**src/rtl/stack_arbiter_if.sv**
```systemverilog
// stack_arbiter_if: requester handshakes, stack strobes and status of the stack arbiter
// master: requesters + stack side (drives req/op/wdata and stack flags/read data)
// slave : arbiter side (drives ack/err/rdata, stack strobes and status)
interface stack_arbiter_if #(
  parameter int WIDTH_DATA = 16,
  parameter int LEVEL_W = 10
);
  logic req0, op0, ack0, err0;
  logic req1, op1, ack1, err1;
  logic [WIDTH_DATA-1:0] wdata0, wdata1, rdata;
  logic stk_push, stk_pop, stk_full, stk_empty;
  logic [WIDTH_DATA-1:0] stk_data_in, stk_data_out;
  logic busy, grant_id;
  logic [LEVEL_W-1:0] level;
  modport master (
    output req0, op0, wdata0, req1, op1, wdata1, stk_data_out, stk_full, stk_empty,
    input  ack0, err0, ack1, err1, rdata, stk_push, stk_pop, stk_data_in, busy, grant_id, level
  );
  modport slave (
    input  req0, op0, wdata0, req1, op1, wdata1, stk_data_out, stk_full, stk_empty,
    output ack0, err0, ack1, err1, rdata, stk_push, stk_pop, stk_data_in, busy, grant_id, level
  );
endinterface

```
**src/rtl/stack_arbiter.sv**
```systemverilog
// stack_arbiter: shares a single-port stack between CALL/RET (req0) and interrupt (req1) requesters
// Ports: clk, reset (async active-low), bus (stack_arbiter_if.slave: req/ack handshakes,
//   stack strobes/flags/data, busy, grant_id, level). All outputs are registered.
// Build option: STACK_ARB_ROUND_ROBIN_EN selects round-robin instead of fixed req1-first priority.
module stack_arbiter #(
  parameter int WIDTH_DATA = 16,
  parameter int LEVEL_W = 10,
  parameter int DEPTH = 10
) (
  input logic clk,
  input logic reset,
  stack_arbiter_if.slave bus
);
  typedef enum logic [1:0] {IDLE, ISSUE, WAIT, RESP} state_t;
  state_t state_q, state_d;
  logic op_q, op_d, grant_id_q, grant_id_d, busy_q, busy_d;
  logic ack0_q, ack0_d, ack1_q, ack1_d, err0_q, err0_d, err1_q, err1_d;
  logic stk_push_q, stk_push_d, stk_pop_q, stk_pop_d;
  logic [WIDTH_DATA-1:0] stk_data_in_q, stk_data_in_d, rdata_q, rdata_d;
  logic [LEVEL_W-1:0] level_q, level_d;
  logic req_any, pick, pick_op, rej;
  logic [WIDTH_DATA-1:0] pick_wd;
`ifdef STACK_ARB_ROUND_ROBIN_EN
  logic last_q, last_d;
  assign pick = (bus.req0 && bus.req1) ? ~last_q : bus.req1;
  // every grant, error grants included, moves the round-robin pointer
  assign last_d = (state_q == IDLE && req_any) ? pick : last_q;
`else
  assign pick = bus.req1;
`endif
  assign req_any = bus.req0 | bus.req1;
  assign pick_op = pick ? bus.op1 : bus.op0;
  assign pick_wd = pick ? bus.wdata1 : bus.wdata0;
  // level guards as well as the stack flags keep level inside 0..DEPTH
  assign rej = pick_op ? (bus.stk_full || level_q == LEVEL_W'(DEPTH))
                       : (bus.stk_empty || level_q == '0);
  always_comb begin
    state_d = state_q;
    op_d = op_q;
    grant_id_d = grant_id_q;
    stk_data_in_d = stk_data_in_q;
    rdata_d = rdata_q;
    level_d = level_q;
    stk_push_d = 1'b0;
    stk_pop_d = 1'b0;
    ack0_d = 1'b0;
    ack1_d = 1'b0;
    err0_d = 1'b0;
    err1_d = 1'b0;
    case (state_q)
      IDLE: if (req_any) begin
        state_d = rej ? RESP : ISSUE;
        grant_id_d = pick;
        op_d = pick_op;
        stk_data_in_d = pick_wd;
        stk_push_d = !rej && pick_op;
        stk_pop_d = !rej && !pick_op;
        ack0_d = rej && !pick;
        ack1_d = rej && pick;
        err0_d = rej && !pick;
        err1_d = rej && pick;
      end
      ISSUE: begin
        state_d = WAIT;
        level_d = op_q ? level_q + 1'b1 : level_q - 1'b1;
      end
      WAIT: begin
        state_d = RESP;
        rdata_d = op_q ? rdata_q : bus.stk_data_out;
        ack0_d = !grant_id_q;
        ack1_d = grant_id_q;
      end
      RESP: state_d = IDLE;
      default: state_d = IDLE;
    endcase
    busy_d = state_d != IDLE;
  end
  always_ff @(posedge clk or negedge reset) begin
    if (!reset) begin
      state_q <= IDLE;
      op_q <= 1'b0;
      grant_id_q <= 1'b0;
      busy_q <= 1'b0;
      ack0_q <= 1'b0;
      ack1_q <= 1'b0;
      err0_q <= 1'b0;
      err1_q <= 1'b0;
      stk_push_q <= 1'b0;
      stk_pop_q <= 1'b0;
      stk_data_in_q <= '0;
      rdata_q <= '0;
      level_q <= '0;
`ifdef STACK_ARB_ROUND_ROBIN_EN
      last_q <= 1'b1;
`endif
    end else begin
      state_q <= state_d;
      op_q <= op_d;
      grant_id_q <= grant_id_d;
      busy_q <= busy_d;
      ack0_q <= ack0_d;
      ack1_q <= ack1_d;
      err0_q <= err0_d;
      err1_q <= err1_d;
      stk_push_q <= stk_push_d;
      stk_pop_q <= stk_pop_d;
      stk_data_in_q <= stk_data_in_d;
      rdata_q <= rdata_d;
      level_q <= level_d;
`ifdef STACK_ARB_ROUND_ROBIN_EN
      last_q <= last_d;
`endif
    end
  end
  assign bus.ack0 = ack0_q;
  assign bus.ack1 = ack1_q;
  assign bus.err0 = err0_q;
  assign bus.err1 = err1_q;
  assign bus.rdata = rdata_q;
  assign bus.stk_push = stk_push_q;
  assign bus.stk_pop = stk_pop_q;
  assign bus.stk_data_in = stk_data_in_q;
  assign bus.busy = busy_q;
  assign bus.grant_id = grant_id_q;
  assign bus.level = level_q;
endmodule

```
**src/flat_wrapper.sv**
```systemverilog
// flat-port wrapper written by rule: the top's interface ports become plain ports
module stack_arbiter_flat 
#(
  parameter int WIDTH_DATA = 16,
  parameter int LEVEL_W = 10,
  parameter int DEPTH = 10
)
  (clk, reset, bus_req0, bus_op0, bus_wdata0, bus_req1, bus_op1, bus_wdata1, bus_stk_data_out, bus_stk_full, bus_stk_empty, bus_ack0, bus_err0, bus_ack1, bus_err1, bus_rdata, bus_stk_push, bus_stk_pop, bus_stk_data_in, bus_busy, bus_grant_id, bus_level);
  stack_arbiter_if #(.WIDTH_DATA(WIDTH_DATA), .LEVEL_W(LEVEL_W)) bus_i ();
  input logic clk;
  input logic reset;
  input wire logic [$bits(bus_i.req0)-1:0] bus_req0;
  input wire logic [$bits(bus_i.op0)-1:0] bus_op0;
  input wire logic [$bits(bus_i.wdata0)-1:0] bus_wdata0;
  input wire logic [$bits(bus_i.req1)-1:0] bus_req1;
  input wire logic [$bits(bus_i.op1)-1:0] bus_op1;
  input wire logic [$bits(bus_i.wdata1)-1:0] bus_wdata1;
  input wire logic [$bits(bus_i.stk_data_out)-1:0] bus_stk_data_out;
  input wire logic [$bits(bus_i.stk_full)-1:0] bus_stk_full;
  input wire logic [$bits(bus_i.stk_empty)-1:0] bus_stk_empty;
  output wire logic [$bits(bus_i.ack0)-1:0] bus_ack0;
  output wire logic [$bits(bus_i.err0)-1:0] bus_err0;
  output wire logic [$bits(bus_i.ack1)-1:0] bus_ack1;
  output wire logic [$bits(bus_i.err1)-1:0] bus_err1;
  output wire logic [$bits(bus_i.rdata)-1:0] bus_rdata;
  output wire logic [$bits(bus_i.stk_push)-1:0] bus_stk_push;
  output wire logic [$bits(bus_i.stk_pop)-1:0] bus_stk_pop;
  output wire logic [$bits(bus_i.stk_data_in)-1:0] bus_stk_data_in;
  output wire logic [$bits(bus_i.busy)-1:0] bus_busy;
  output wire logic [$bits(bus_i.grant_id)-1:0] bus_grant_id;
  output wire logic [$bits(bus_i.level)-1:0] bus_level;
  assign bus_i.req0 = bus_req0;
  assign bus_i.op0 = bus_op0;
  assign bus_i.wdata0 = bus_wdata0;
  assign bus_i.req1 = bus_req1;
  assign bus_i.op1 = bus_op1;
  assign bus_i.wdata1 = bus_wdata1;
  assign bus_i.stk_data_out = bus_stk_data_out;
  assign bus_i.stk_full = bus_stk_full;
  assign bus_i.stk_empty = bus_stk_empty;
  assign bus_ack0 = bus_i.ack0;
  assign bus_err0 = bus_i.err0;
  assign bus_ack1 = bus_i.ack1;
  assign bus_err1 = bus_i.err1;
  assign bus_rdata = bus_i.rdata;
  assign bus_stk_push = bus_i.stk_push;
  assign bus_stk_pop = bus_i.stk_pop;
  assign bus_stk_data_in = bus_i.stk_data_in;
  assign bus_busy = bus_i.busy;
  assign bus_grant_id = bus_i.grant_id;
  assign bus_level = bus_i.level;
  stack_arbiter #(.WIDTH_DATA(WIDTH_DATA), .LEVEL_W(LEVEL_W), .DEPTH(DEPTH)) u_core (.clk(clk), .reset(reset), .bus(bus_i));
endmodule
```
**config.mk**
```make
export PLATFORM = asap7
export DESIGN_NAME = stack_arbiter_flat
export DESIGN_NICKNAME = d
export VERILOG_FILES = /design/src/rtl/stack_arbiter_if.sv /design/src/rtl/stack_arbiter.sv /design/src/flat_wrapper.sv
export SDC_FILE = /design/constraint.sdc
export NUM_CORES = 1
export LEC_CHECK = 0
export BUFFER_PORTS_ARGS = -buffer_cell BUFx3_ASAP7_75t_R
export CAP_MARGIN = 5
export CORE_ASPECT_RATIO = 2
export CORE_UTILIZATION = 47
export CORNER = WC
export DETAILED_ROUTE_END_ITERATION = 10
export HOLD_SLACK_MARGIN = 8.0
export PLACE_DENSITY = 0.86
export SLEW_MARGIN = 20
export SYNTH_ARGS = -nofsm -noshare
export SYNTH_HDL_FRONTEND = slang
export SYNTH_SLANG_ARGS = --single-unit
export TNS_END_PERCENT = 30
```
**constraint.sdc**
```tcl
# times in ps, capacitances in fF
create_clock -name clk -period 620 [get_ports clk]
set_clock_uncertainty 10 [all_clocks]
set_input_delay 31 -clock clk [delete_from_list [all_inputs] [get_ports clk]]
set_output_delay 31 -clock clk [all_outputs]
set_load 0.5 [all_outputs]
```
== Word-level counts from Yosys, hierarchy flattened ==
Index checks and enable logic that the tools add are counted.
W data, S select, Z words.

* Output and inout bits: 50
* Bits in registers: 53
* Input bits: 56

* Reduce and logical (&&, ||, !) cells: 15
* Bitwise operators: 2
* Multiplexer cells: 17
* $add $sub $neg: 2
* Eq/ne operators: 4

{| class="wikitable"
|+ Operator list
! operator !! count
|-
| $mux W16 || 1
|-
| $add A10 B1 Y10 const B || 1
|-
| $eq A10 B4 Y1 const B || 1
|-
| $logic_not A10 Y1 || 1
|-
| $mux W1 || 10
|-
| $mux W10 || 1
|-
| $sub A10 B1 Y10 const B || 1
|-
| $pmux W2 S4 || 1
|-
| $eq A2 B2 Y1 const B || 2
|-
| $logic_and A1 B1 Y1 || 4
|-
| $logic_not A1 Y1 || 4
|-
| $mux W2 || 2
|-
| $pmux W1 S2 || 2
|-
| $reduce_and A2 Y1 || 2
|-
| $eq A2 B1 Y1 const B || 1
|-
| $logic_not A2 Y1 || 1
|-
| $logic_or A1 B1 Y1 || 2
|-
| $reduce_bool A2 Y1 || 1
|-
| $not A1 Y1 || 1
|-
| $or A1 B1 Y1 || 1
|}

== Depth between registers and ports, before layout ==
Gate-level depths: netlist of the first run.

* Depth in word-level cells: 7
* Mapped depth: 8

== Worst setup path before layout of the first run ==
No wires, ideal clock.

* Kind: register to register
* From: register u_core.level_q[1] (netlist: u_core.bus.level[1])
* To: register u_core.level_q[8] (netlist: u_core.bus.level[8])
* Buffers on the path: 0
* Clock period less this slack: 500.5 ps
* Data arrival time: 456.4 ps
* Cell stages (with the launch flop): 8
* Path slack: 119.5 ps
* Library setup time: 34.2 ps
* Cells stage by stage: DFFASRHQNx1 -> INVx1 -> FAx1 -> OR2x4 -> AO21x1 -> OR5x1 -> AO21x1 -> XNOR2x2

* Word-level cells in the longest chain between the ends: 2

{| class="wikitable"
|+ Ends and longest elaborated chain
! element !! RTL line !! source
|-
| start: declaration || stack_arbiter.sv:20 || <nowiki>logic [LEVEL_W-1:0] level_q, level_d;</nowiki>
|-
| start signal: assignment || stack_arbiter.sv:109 || <nowiki>level_q <= level_d;</nowiki>
|-
| $sub A10 B1 Y10 / $add A10 B1 Y10 (equally long branches) || stack_arbiter.sv:65 || <nowiki>level_d = op_q ? level_q + 1'b1 : level_q - 1'b1;</nowiki>
|-
| $mux W10 * || stack_arbiter.sv:65 ||
|}

Mark *: on every way between the ends. The rest lies on a longest branch, timed or not.
A chain may end at the register's enable or synchronous reset.

== Final worst setup path of the first run ==
Ends and elaborated chain as after synthesis.

==> results of run 1 <==
==> how the worst max path moves through the flow <==
stage / start / to / slack (ps)
2_1_floorplan: u_core.bus.level[1] / u_core.bus.level[8] / 119
3_3_place_gp: u_core.bus.level[1] / u_core.bus.level[8] / 109
3_5_place_dp: u_core.bus.level[1] / u_core.bus.level[8] / 102
4_1_cts: u_core.bus.level[1] / u_core.bus.level[8] / 91
5_1_grt: u_core.bus.level[1] / u_core.bus.level[8] / 68
6_report: u_core.bus.level[1] / u_core.bus.level[8] / 90
==> metrics by stage <==
stage | utilization | area (um2) | worst slack, ps
global placement | 0.6371 | 53.95 | 109.0
global route | 0.7617 | 64.50 | 67.61
floorplan | - | 43.05 | 119.5
detailed placement | 0.6395 | 54.15 | 102.4
CTS | 0.7514 | 63.63 | 90.98
finish | 0.7617 | 64.50 | 89.58
==> power breakdown <==
| group | total (mW) | leakage, nW | switching (mW) | internal, mW |
|---|---|---|---|---|
| Combinational | 0.254 | 518 | 0.102 | 0.151 |
| Clock | 0.0432 | 14.3 | 0.0285 | 0.0147 |
| Sequential | 0.166 | 126 | 0.0340 | 0.132 |
==> flip-flops by register name, summed over array words and instances, names as in the netlist, 2 cells and up <==
name                    count
u_core.bus.stk_data_in     16
u_core.bus.rdata           16
u_core.bus.level           10
u_core.state_q              2
==> repair_timing <==
item / in CTS / in global routing
hold buffers: 111 / 12
endpoints found under the hold margin: 91 / 3
endpoints found under the setup margin: 0 / 0
==> cell families (layout without fill, tap and decap cells) <==
family	after synthesis	after routing
AND/OR/NAND/NOR	76	76
other	1	53
buffers and inverters	92	317
adder cells (fa/ha/maj)	1	1
XOR/XNOR	10	10
flip-flops	53	53
AO/OA/AOI/OAI	68	68
==> worst min-delay path, cell delays in order <==
cell      delay (ps)
BUFx3             17
AO21x1            34
AOI211x1          22
AND2x2            30
==> Yosys cell counts <==
library cell and number:
OR4x2 2, AND3x1 6, BUFx6f 2, AO21x1 27, AND4x2 3, NOR2x1 17, TIEHIx1 1, OA211x2 17
OR4x1 2, INVx2 1, OR2x2 4, OAI21x1 1, AND2x2 8, AO32x1 2, OR3x1 5, AND5x1 2
DFFASRHQNx1 53, OR5x1 2, AOI21x1 17, BUFx2 14, OA21x2 3, INVx1 75, AOI211x1 1, XNOR2x1 1
FAx1 1, NAND2x1 21, XNOR2x2 9, AND4x1 3, OR2x4 1
==> metal layers <==
layer / routed length (um) / part of all wire / track usage
M2: 308 / 0.30 / 0.1715
M3: 563 / 0.56 / 0.2283
M4: 68 / 0.067 / 0.02416
M5: 72 / 0.071 / 0.05244
M6: 0 / 0 / 0
M7: 0 / 0 / 0
==> layout make-up <==
type / count / area [um2] / share of cell area
tap: 96 / 2.799 / 0.04340
tie: 53 / 2.318 / 0.03594
clock inverter: 3 / 0.7727 / 0.01198
clock buffer: 5 / 0.5103 / 0.007911
timing repair buffer: 233 / 18.68 / 0.2896
inverter: 76 / 3.339 / 0.05176
sequential: 53 / 20.09 / 0.3115
multi-input combinational: 155 / 15.99 / 0.2480
==> metrics, run 1 <==
distinct cell type count after synthesis=29; WHS Endpoint=u_core.bus.stk_pop; DP HPWL=663 um; syn_area_per_cell=0.1355 um2; Critical Path RT=671 ps; WP depth=7; DR DRC count=0; I/O pin cnt=106; RSZ-0062 raised after global routing=false; slowest stage cell, crit path=DFFASRHQNx1; largest net degree at the start of global routing=54; post-synthesis xor/xnor area fraction=0.03969; maximum vdd drop=0.001928 V; wire per inst=1.501 um; largest family of logic cells by synthesized area=compound AO/OA/AOI/OAI gates; Tcrit/Tclk final=0.8555; Initial Util=0.4816; R2R setup slack=90 ps; Cell Count, Final, Fillers Out=674; register area share after synthesis=0.4927; setup TNS=0 ps; CTS Buf Count=5; CP Max Fanout=7; Critical Path End Type=flip-flop; Port Buf Inserts=105; drt pass-1 iters=4; Hold Path Class=input pin to flip-flop; GRT overflow=0; ANT nets after route=0; Worst setup SP type=flip-flop; Pwr per Cell Area=7185 nW/um2; Post-Syn Area=40.78 um2; clock sink count=53; reg2reg start=u_core.bus.level[1]; worst stage delay on the critical path=128 ps; Antenna diodes=0; GRT Util Overall=0.09837; vias in the first global route=3658; adder-cell share of the synthesized area=0.005005; area of the core=84.68 um2; hold depth=4; flops & latches, synth=53; Final nets=634; Cells after Synth=301; crit path kind=flip-flop to flip-flop; Ys Warns=1; CTS tree=done; Worst-Skew Late Latency=87 ps; area fraction in and, or, nand and nor cells after synthesis=0.1720; commonest non-fill, non-tap cell in the layout=BUFx2; most frequent CP cell=AO21x1; max cap viols=0; Synth area leader=DFFASRHQNx1; RePlAce Congestion=0.5302; worst rel slew slack=0.3201; hold_sp=bus_op0; commonest non-fill, non-tap cells in the layout=BUFx2, BUFx3, INVx1; Pleak=658.1 nW; Fin Hold WS=7.566 ps; kind of cell adding the most delay to the critical path=simple AND/OR/NAND/NOR gates; crit-path cells=INVx1, FAx1, OR2x4, AO21x1, OR5x1, AO21x1, XNOR2x2; Final Hold Viols=0; Crit Reg-Reg Endpoint=u_core.bus.level[8]; setup violators final=0; first-pass GRT wire length=1655 um; # H-tree levels=2; worst path arrival time=581 ps; Synth top area share=0.4927; clock-pin slew on the worst setup and hold paths=47 ps; Slew Viols, Final=0; Tmin final=530.4 ps; Post-CTS Setup Bufs=0; Fillers=381; crit path buf inv count=1; Compound-Gate Fraction of Synth Area=0.1755; share of cells above drive strength 1=0.5000; row cnt=48; Synth area leaders=DFFASRHQNx1, INVx1, AO21x1; routed vias/inst=5.402; Cell Count Post-Placement=543; status=finished, final reports clean; Power Total=0.4635 mW; total number of vias=3641; CTS root buf=BUFx4; Peak Freq=1885 MHz; Chip Height=15.17 um; Post-Route WL=1012 um; actual slew at the worst max-slew pin=217.6 ps; Die W=8.586 um; Area Growth Syn to Fin=58.17%; die area=130.3 um2; Reg2Reg Depth=7; detailed router's first-iteration violation count=62; Max Root-Sink Buffers=2
(Power assumes the default switching activity.)
==> run 2, diff against run 1 <==
CORE_UTILIZATION = 45   (was 47)
PLACE_DENSITY = 0.84   (was 0.86)
==> run 2 against run 1 <==
Against the previous run:
- worst hold slack improved by 2.6 ps
- register-to-register slack got worse by 3 ps
- critical path type unchanged
- via count decreased by 2.0%
- wire length decreased by 4.1%
- clock power decreased by 3%
- die area increased by 3.6%
- critical endpoint unchanged
- design area decreased by 0.75%
- non-clock buffer count decreased by 2
- highest routed layer unchanged
- clock-buffer cell count unchanged
- power decreased by 1.1%
==> metrics, run 2 (synthesis gave the netlist of run 1 again) <==
Critical Path RT=670 ps (about the same); max cap viols=0 (unchanged); setup TNS=0 ps (unchanged); Area Growth Syn to Fin=56.99%; I/O pin cnt=106 (unchanged); Post-CTS Setup Bufs=0 (unchanged); Post-Route WL=971 um (-4.1%); largest net degree at the start of global routing=54 (unchanged); routed vias/inst=5.292 (-2.0%); Initial Util=0.4603 (-0.02124); setup violators final=0 (unchanged); Slew Viols, Final=0 (unchanged); crit path from=u_core.bus.level[1]; post-layout util=0.7227 (-0.03903); Crit Reg-Reg Endpoint=u_core.bus.level[8]; Reg2Reg Depth=7 (unchanged); detailed router's first-iteration violation count=94 (+52%); wire per inst=1.441 um (-4.1%); CP Max Fanout=7 (unchanged); share of cells above drive strength 1=0.4983 (-0.001736); RePlAce Congestion=0.5423 (+2.3%); Max Root-Sink Buffers=2 (unchanged); Cell Count, Final, Fillers Out=674 (unchanged); worst rel slew slack=0.3135 (-0.006563); crit path kind=flip-flop to flip-flop; DR DRC count=0 (unchanged); commonest non-fill, non-tap cell in the layout=BUFx2; ANT nets after route=0 (unchanged); GRT overflow=0 (unchanged); status=finished, final reports clean; crit-path cells=INVx1, FAx1, OR2x4, AO21x1, OR5x1, AO21x1, XNOR2x2; GRT Util Overall=0.09147 (-0.006898); vias in the first global route=3593 (-1.8%); drt pass-1 iters=3 (-1); maximum vdd drop=0.001778 V (-7.8%); Final nets=632 (-0.32%); Critical Path End Type=flip-flop; CTS tree=done; worst path arrival time=583 ps (+2 ps); total number of vias=3567 (-2.0%); die area=135.0 um2 (+3.6%); Peak Freq=1876 MHz (-0.49%); Pwr per Cell Area=7160 nW/um2 (-0.35%); reg2reg start=u_core.bus.level[1]; first-pass GRT wire length=1606 um (-3.0%); worst stage delay on the critical path=129 ps (about the same); Cell Count Post-Placement=545 (+0.37%); row cnt=49 (+2.1%); Worst-Skew Late Latency=87 ps (about the same); # H-tree levels=2 (unchanged); area of the core=88.59 um2 (+4.6%); Worst setup SP type=flip-flop; Chip Height=15.46 um (+1.9%); Tmin final=533.0 ps (+2.627 ps); Final Hold Viols=0 (unchanged); commonest non-fill, non-tap cells in the layout=BUFx2, BUFx3, INVx1; Pleak=656.7 nW (-0.21%); R2R setup slack=87 ps (-3 ps); clock sink count=53 (unchanged); Hold Path Class=input pin to flip-flop; Die W=8.731 um (+1.7%); CTS root buf=BUFx4; Port Buf Inserts=105 (unchanged); actual slew at the worst max-slew pin=219.7 ps (+2.100 ps); Tcrit/Tclk final=0.8598 (+0.004237); RSZ-0062 raised after global routing=false; slowest stage cell, crit path=DFFASRHQNx1; DP HPWL=669.9 um (+1.0%); Antenna diodes=0 (unchanged); clock-pin slew on the worst setup and hold paths=47 ps (about the same); CTS Buf Count=5 (unchanged); most frequent CP cell=AO21x1; Worst setup endpoint=u_core.bus.level[8]
run 2: changes by cell type in the layout (fill, tap and decap cells not counted):
| cell | delta |
|---|---|
| INVx5 | +1 |
| BUFx2 | -2 |
| CKINVDCx6p67 | -1 |
| INVx6 | +1 |
| CKINVDCx5p33 | -1 |
| BUFx6f | +1 |
| BUFx3 | -1 |
run 2: worst min path at each step:
stage                                   start                         to  slack [ps]  cells past startpoint
after floorplan                         reset            u_core.bus.ack0          -7                      0
after global placement    bus_stk_data_out[5]        u_core.bus.rdata[5]          55                      2
after detailed placement  bus_stk_data_out[2]        u_core.bus.rdata[2]          56                      2
after CTS                       bus_wdata0[0]  u_core.bus.stk_data_in[0]         -18                      4
after global routing                  bus_op0         u_core.bus.stk_pop           9                      4
final                                 bus_op0         u_core.bus.stk_pop          10                      4
run 2: what timing repair did:
item / 4_1_cts / 5_1_grt
hold buffers: 112 / 9
endpoints found under the hold margin: 90 / 4
endpoints found under the setup margin: 0 / 0
run 2: final cells by class:
cell class | instances | area, um2
clock buffer | 5 | 0.5103
clock inverter | 3 | 0.3208
fill | 431 | 24.57
inverter | 76 | 3.339
multi-input combinational | 155 | 15.99
sequential | 53 | 20.09
tap | 98 | 2.858
tie | 53 | 2.318
timing repair buffer | 231 | 18.59
run 2: power by group:
| group | switching [mW] | internal [mW] | total (mW) | leakage, nW |
|---|---|---|---|---|
| Clock | 0.0277 | 0.0143 | 0.0420 | 13.9 |
| Combinational | 0.0999 | 0.150 | 0.250 | 517 |
| Sequential | 0.0336 | 0.132 | 0.166 | 126 |
| Total | 0.161 | 0.297 | 0.458 | 657 |
run 2: stage by stage:
stage | hold WS (ps) | area [um2] | worst slack (ps) | power, mW
CTS | -18.13 | 63.36 | 89.95 | 0.4546
global placement | 55.29 | 54.00 | 107.8 | 0.3691
global route | 9.268 | 64.02 | 73.39 | 0.4775
detailed placement | 55.73 | 54.27 | 100.4 | 0.3757
finish | 10.12 | 64.02 | 86.95 | 0.4584
floorplan | -7.248 | 43.05 | 119.5 | 0.3030
run 2: worst max-delay path, delay by kind of cell, from the launching register on:
kind / cells / cell delay [ps]
AND/OR/NAND/NOR: 2 / 141
flip-flops: 1 / 129
AO/OA/AOI/OAI: 2 / 67
adder cells (fa/ha/maj): 1 / 65
buffers and inverters: 1 / 51
XOR/XNOR: 1 / 43
run 2: per-layer routing:
metal  share of wire  vias up  GRT usage  wire length (um)
M6                 0        0          0                 0
M5             0.059        0    0.04007                57
M4             0.077       56    0.02833                75
M1                 -     1433          -                 -
M3              0.56      185     0.2101               544
M2              0.30     1893     0.1636               293
M7                 0        -          0                 0
==> run 3, diff against run 2 <==
PLACE_DENSITY = 0.87   (was 0.84)
clock period = 428 ps   (was 620 ps; I/O delays follow)
==> run 3 against run 2 <==
Against the previous run:
- sequential cell count stayed put
- clock power up 54%
- combinational power is 49% higher
- setup slack got worse by 110 ps
- sequential share of layout area down 0.64 points
- the run now ends with negative setup slack unresolved
- largest power group unchanged
- via count increased by 7.2%
- die area unchanged
- wire length grew 8.2%
- cell count increased by 2.5%
- highest routed layer unchanged
- global-route usage rose by 0.27 points
==> metrics, run 3 (synthesis gave the netlist of run 1 again) <==
status=finished with violations; failing checks=negative setup slack; Port Buf Inserts=105 (unchanged); Initial Util=0.4603 (unchanged); ANT nets after route=0 (unchanged); Fin Hold WS=14.01 ps (+3.886 ps); RSZ-0062 raised after global routing=true; largest net degree at the start of global routing=54 (unchanged); crit-path cells=INVx2, FAx1, OR2x4, AO21x1, OR5x1, AO21x1, XNOR2x2; Combinational Power Share=0.555 (+0.009); Final nets=649 (+2.7%); Pwr per Cell Area=10280 nW/um2 (+44%); max cap viols=0 (unchanged); Power Total=0.6722 mW (+47%); Die W=8.731 um (unchanged); commonest non-fill, non-tap cells in the layout=BUFx2, BUFx3, INVx1; Antenna diodes=0 (unchanged); Setup WS pre-CTS=-7.813 ps (-108.2 ps); min setup slack post-route=-24.43 ps (-111.4 ps); worst stage delay on the critical path=107 ps (-22 ps); wire per inst=1.521 um (+5.6%); Cell Count Post-Placement=554 (+1.7%); slowest stage cell, crit path=DFFASRHQNx1; clock-pin slew on the worst setup and hold paths=45 ps (-2 ps); CTS tree=done; Post-Route WL=1051 um (+8.2%); maximum vdd drop=0.003288 V (+85%); commonest non-fill, non-tap cell in the layout=BUFx2; share of power burned in registers=0.350 (-0.012); I/O pin cnt=106 (unchanged); actual slew at the worst max-slew pin=147.6 ps (-72.11 ps); Chip Height=15.46 um (unchanged); Clk pwr share=0.096 (+0.004); share of cells above drive strength 1=0.5160 (+0.01776); Switch Pwr=0.2351 mW (+46%); setup violators final=3 (+3); worst path arrival time=501 ps (-82 ps); DR WL M4=95 um (+27%); die area=135.0 um2 (unchanged); detailed router's first-iteration violation count=40 (-57%); drt pass-1 iters=4 (+1); Tmin final=452.4 ps (-80.61 ps); Hold Path Class=input pin to flip-flop; DP HPWL=684.1 um (+2.1%); hold depth=4 (unchanged); clock sink count=53 (unchanged); vias in the first global route=3732 (+3.9%); crit path kind=flip-flop to flip-flop; CTS root buf=BUFx4; Area Growth Syn to Fin=60.28%; Worst setup SP type=flip-flop; RePlAce Congestion=0.5466 (+0.79%); first-pass GRT wire length=1653 um (+2.9%); Max Root-Sink Buffers=2 (unchanged); Worst-Skew Late Latency=86 ps (about the same); row cnt=49 (unchanged); GRT overflow=0 (unchanged); CTS Buf Count=5 (unchanged); total number of vias=3823 (+7.2%); Critical Path RT=477 ps (-194 ps); Pleak=679.8 nW (+3.5%); M3 routed wirelength=581 um (+6.8%); Critical Path End Type=flip-flop; CP Max Fanout=2 (-5); DR DRC count=0 (unchanged); Tcrit/Tclk final=1.057 (+0.1973); # H-tree levels=2 (unchanged); GRT Util Overall=0.09421 (+0.002742); post-layout util=0.7378 (+0.01514); area of the core=88.59 um2 (unchanged); routed vias/inst=5.533 (+4.5%); P_int=0.4364 mW (+47%); Peak Freq=2210 MHz (+18%); WL M2=307 um (+4.8%); Reg2Reg Depth=7 (unchanged); worst rel slew slack=0.5389 (+0.2253); Final Hold Viols=0 (unchanged); Cell Count, Final, Fillers Out=691 (+2.5%); most frequent CP cell=AO21x1; Sw Ratio=0.3498 (-0.001907); Slew Viols, Final=0 (unchanged)
-- run 3: cell count changes in the layout (fill, tap and decap cells not counted), sizes merged --
cell | previous run | this run
BUF | 236 | 254
INV | 79 | 78
-- run 3: worst paths after layout --
path / start / to / slack (ps)
max reg2reg: u_core.bus.level[0] / u_core.bus.level[8] / -24
min: bus_req1 / u_core.bus.grant_id / 14
min in group asynchronous: reset / u_core.bus.level[5] / 17
max: u_core.bus.level[0] / u_core.bus.level[8] / -24
max in group asynchronous: reset / u_core.bus.stk_data_in[10] / 343
min reg2reg: u_core.bus.stk_data_in[15] / u_core.bus.stk_data_in[15] / 74
-- run 3: stage by stage --
step | instance area (um2) | setup TNS (ps)
finish | 65.36 | -39.91
global route | 65.36 | -124.9
CTS | 64.40 | -30.22
detailed placement | 54.89 | -14.76
global placement | 54.89 | -2.762
floorplan | 43.08 | -49.82
-- run 3: worst max-delay path, delay by kind of cell, from the launching register on --
kind,cells,cell delay (ps)
simple gates,2,130
fa+ha+maj,1,39
compound gates,2,68
xor+xnor,1,43
buf+inv,1,28
flops,1,107
-- run 3: power groups by stage --
| stage | logic [mW] | registers (mW) | clock network, mW |
|---|---|---|---|
| global placement | 0.310 | 0.236 | 0 |
| global route | 0.391 | 0.238 | 0.0687 |
| CTS | 0.366 | 0.234 | 0.0654 |
| detailed placement | 0.315 | 0.237 | 0 |
| finish | 0.373 | 0.235 | 0.0645 |
| floorplan | 0.206 | 0.233 | 0 |
-- run 3: final cells by class --
| cell class | count | area (um2) |
|---|---|---|
| flip-flops and latches | 53 | 20.09 |
| clock buffers | 6 | 0.7144 |
| well taps | 98 | 2.858 |
| repair buffers | 248 | 19.81 |
| fillers | 404 | 23.23 |
| inverters | 76 | 3.368 |
| clock inverters | 2 | 0.2041 |
| multi-input cells | 155 | 15.99 |
| tie cells | 53 | 2.318 |
-- run 3: per-layer routing --
layer / track usage / part of all wire
M7: 0 / 0
M3: 0.2168 / 0.55
M5: 0.04797 / 0.064
M6: 0 / 0
M4: 0.02711 / 0.090
M2: 0.1636 / 0.29
-- run 3: timing repair --
| item | in CTS | in global routing |
|---|---|---|
| endpoints found under the setup margin | 3 | 7 |
| pin swaps | 1 | 2 |
| setup buffers | 2 | 1 |
| endpoints found under the hold margin | 93 | 12 |
| hold buffers | 114 | 12 |
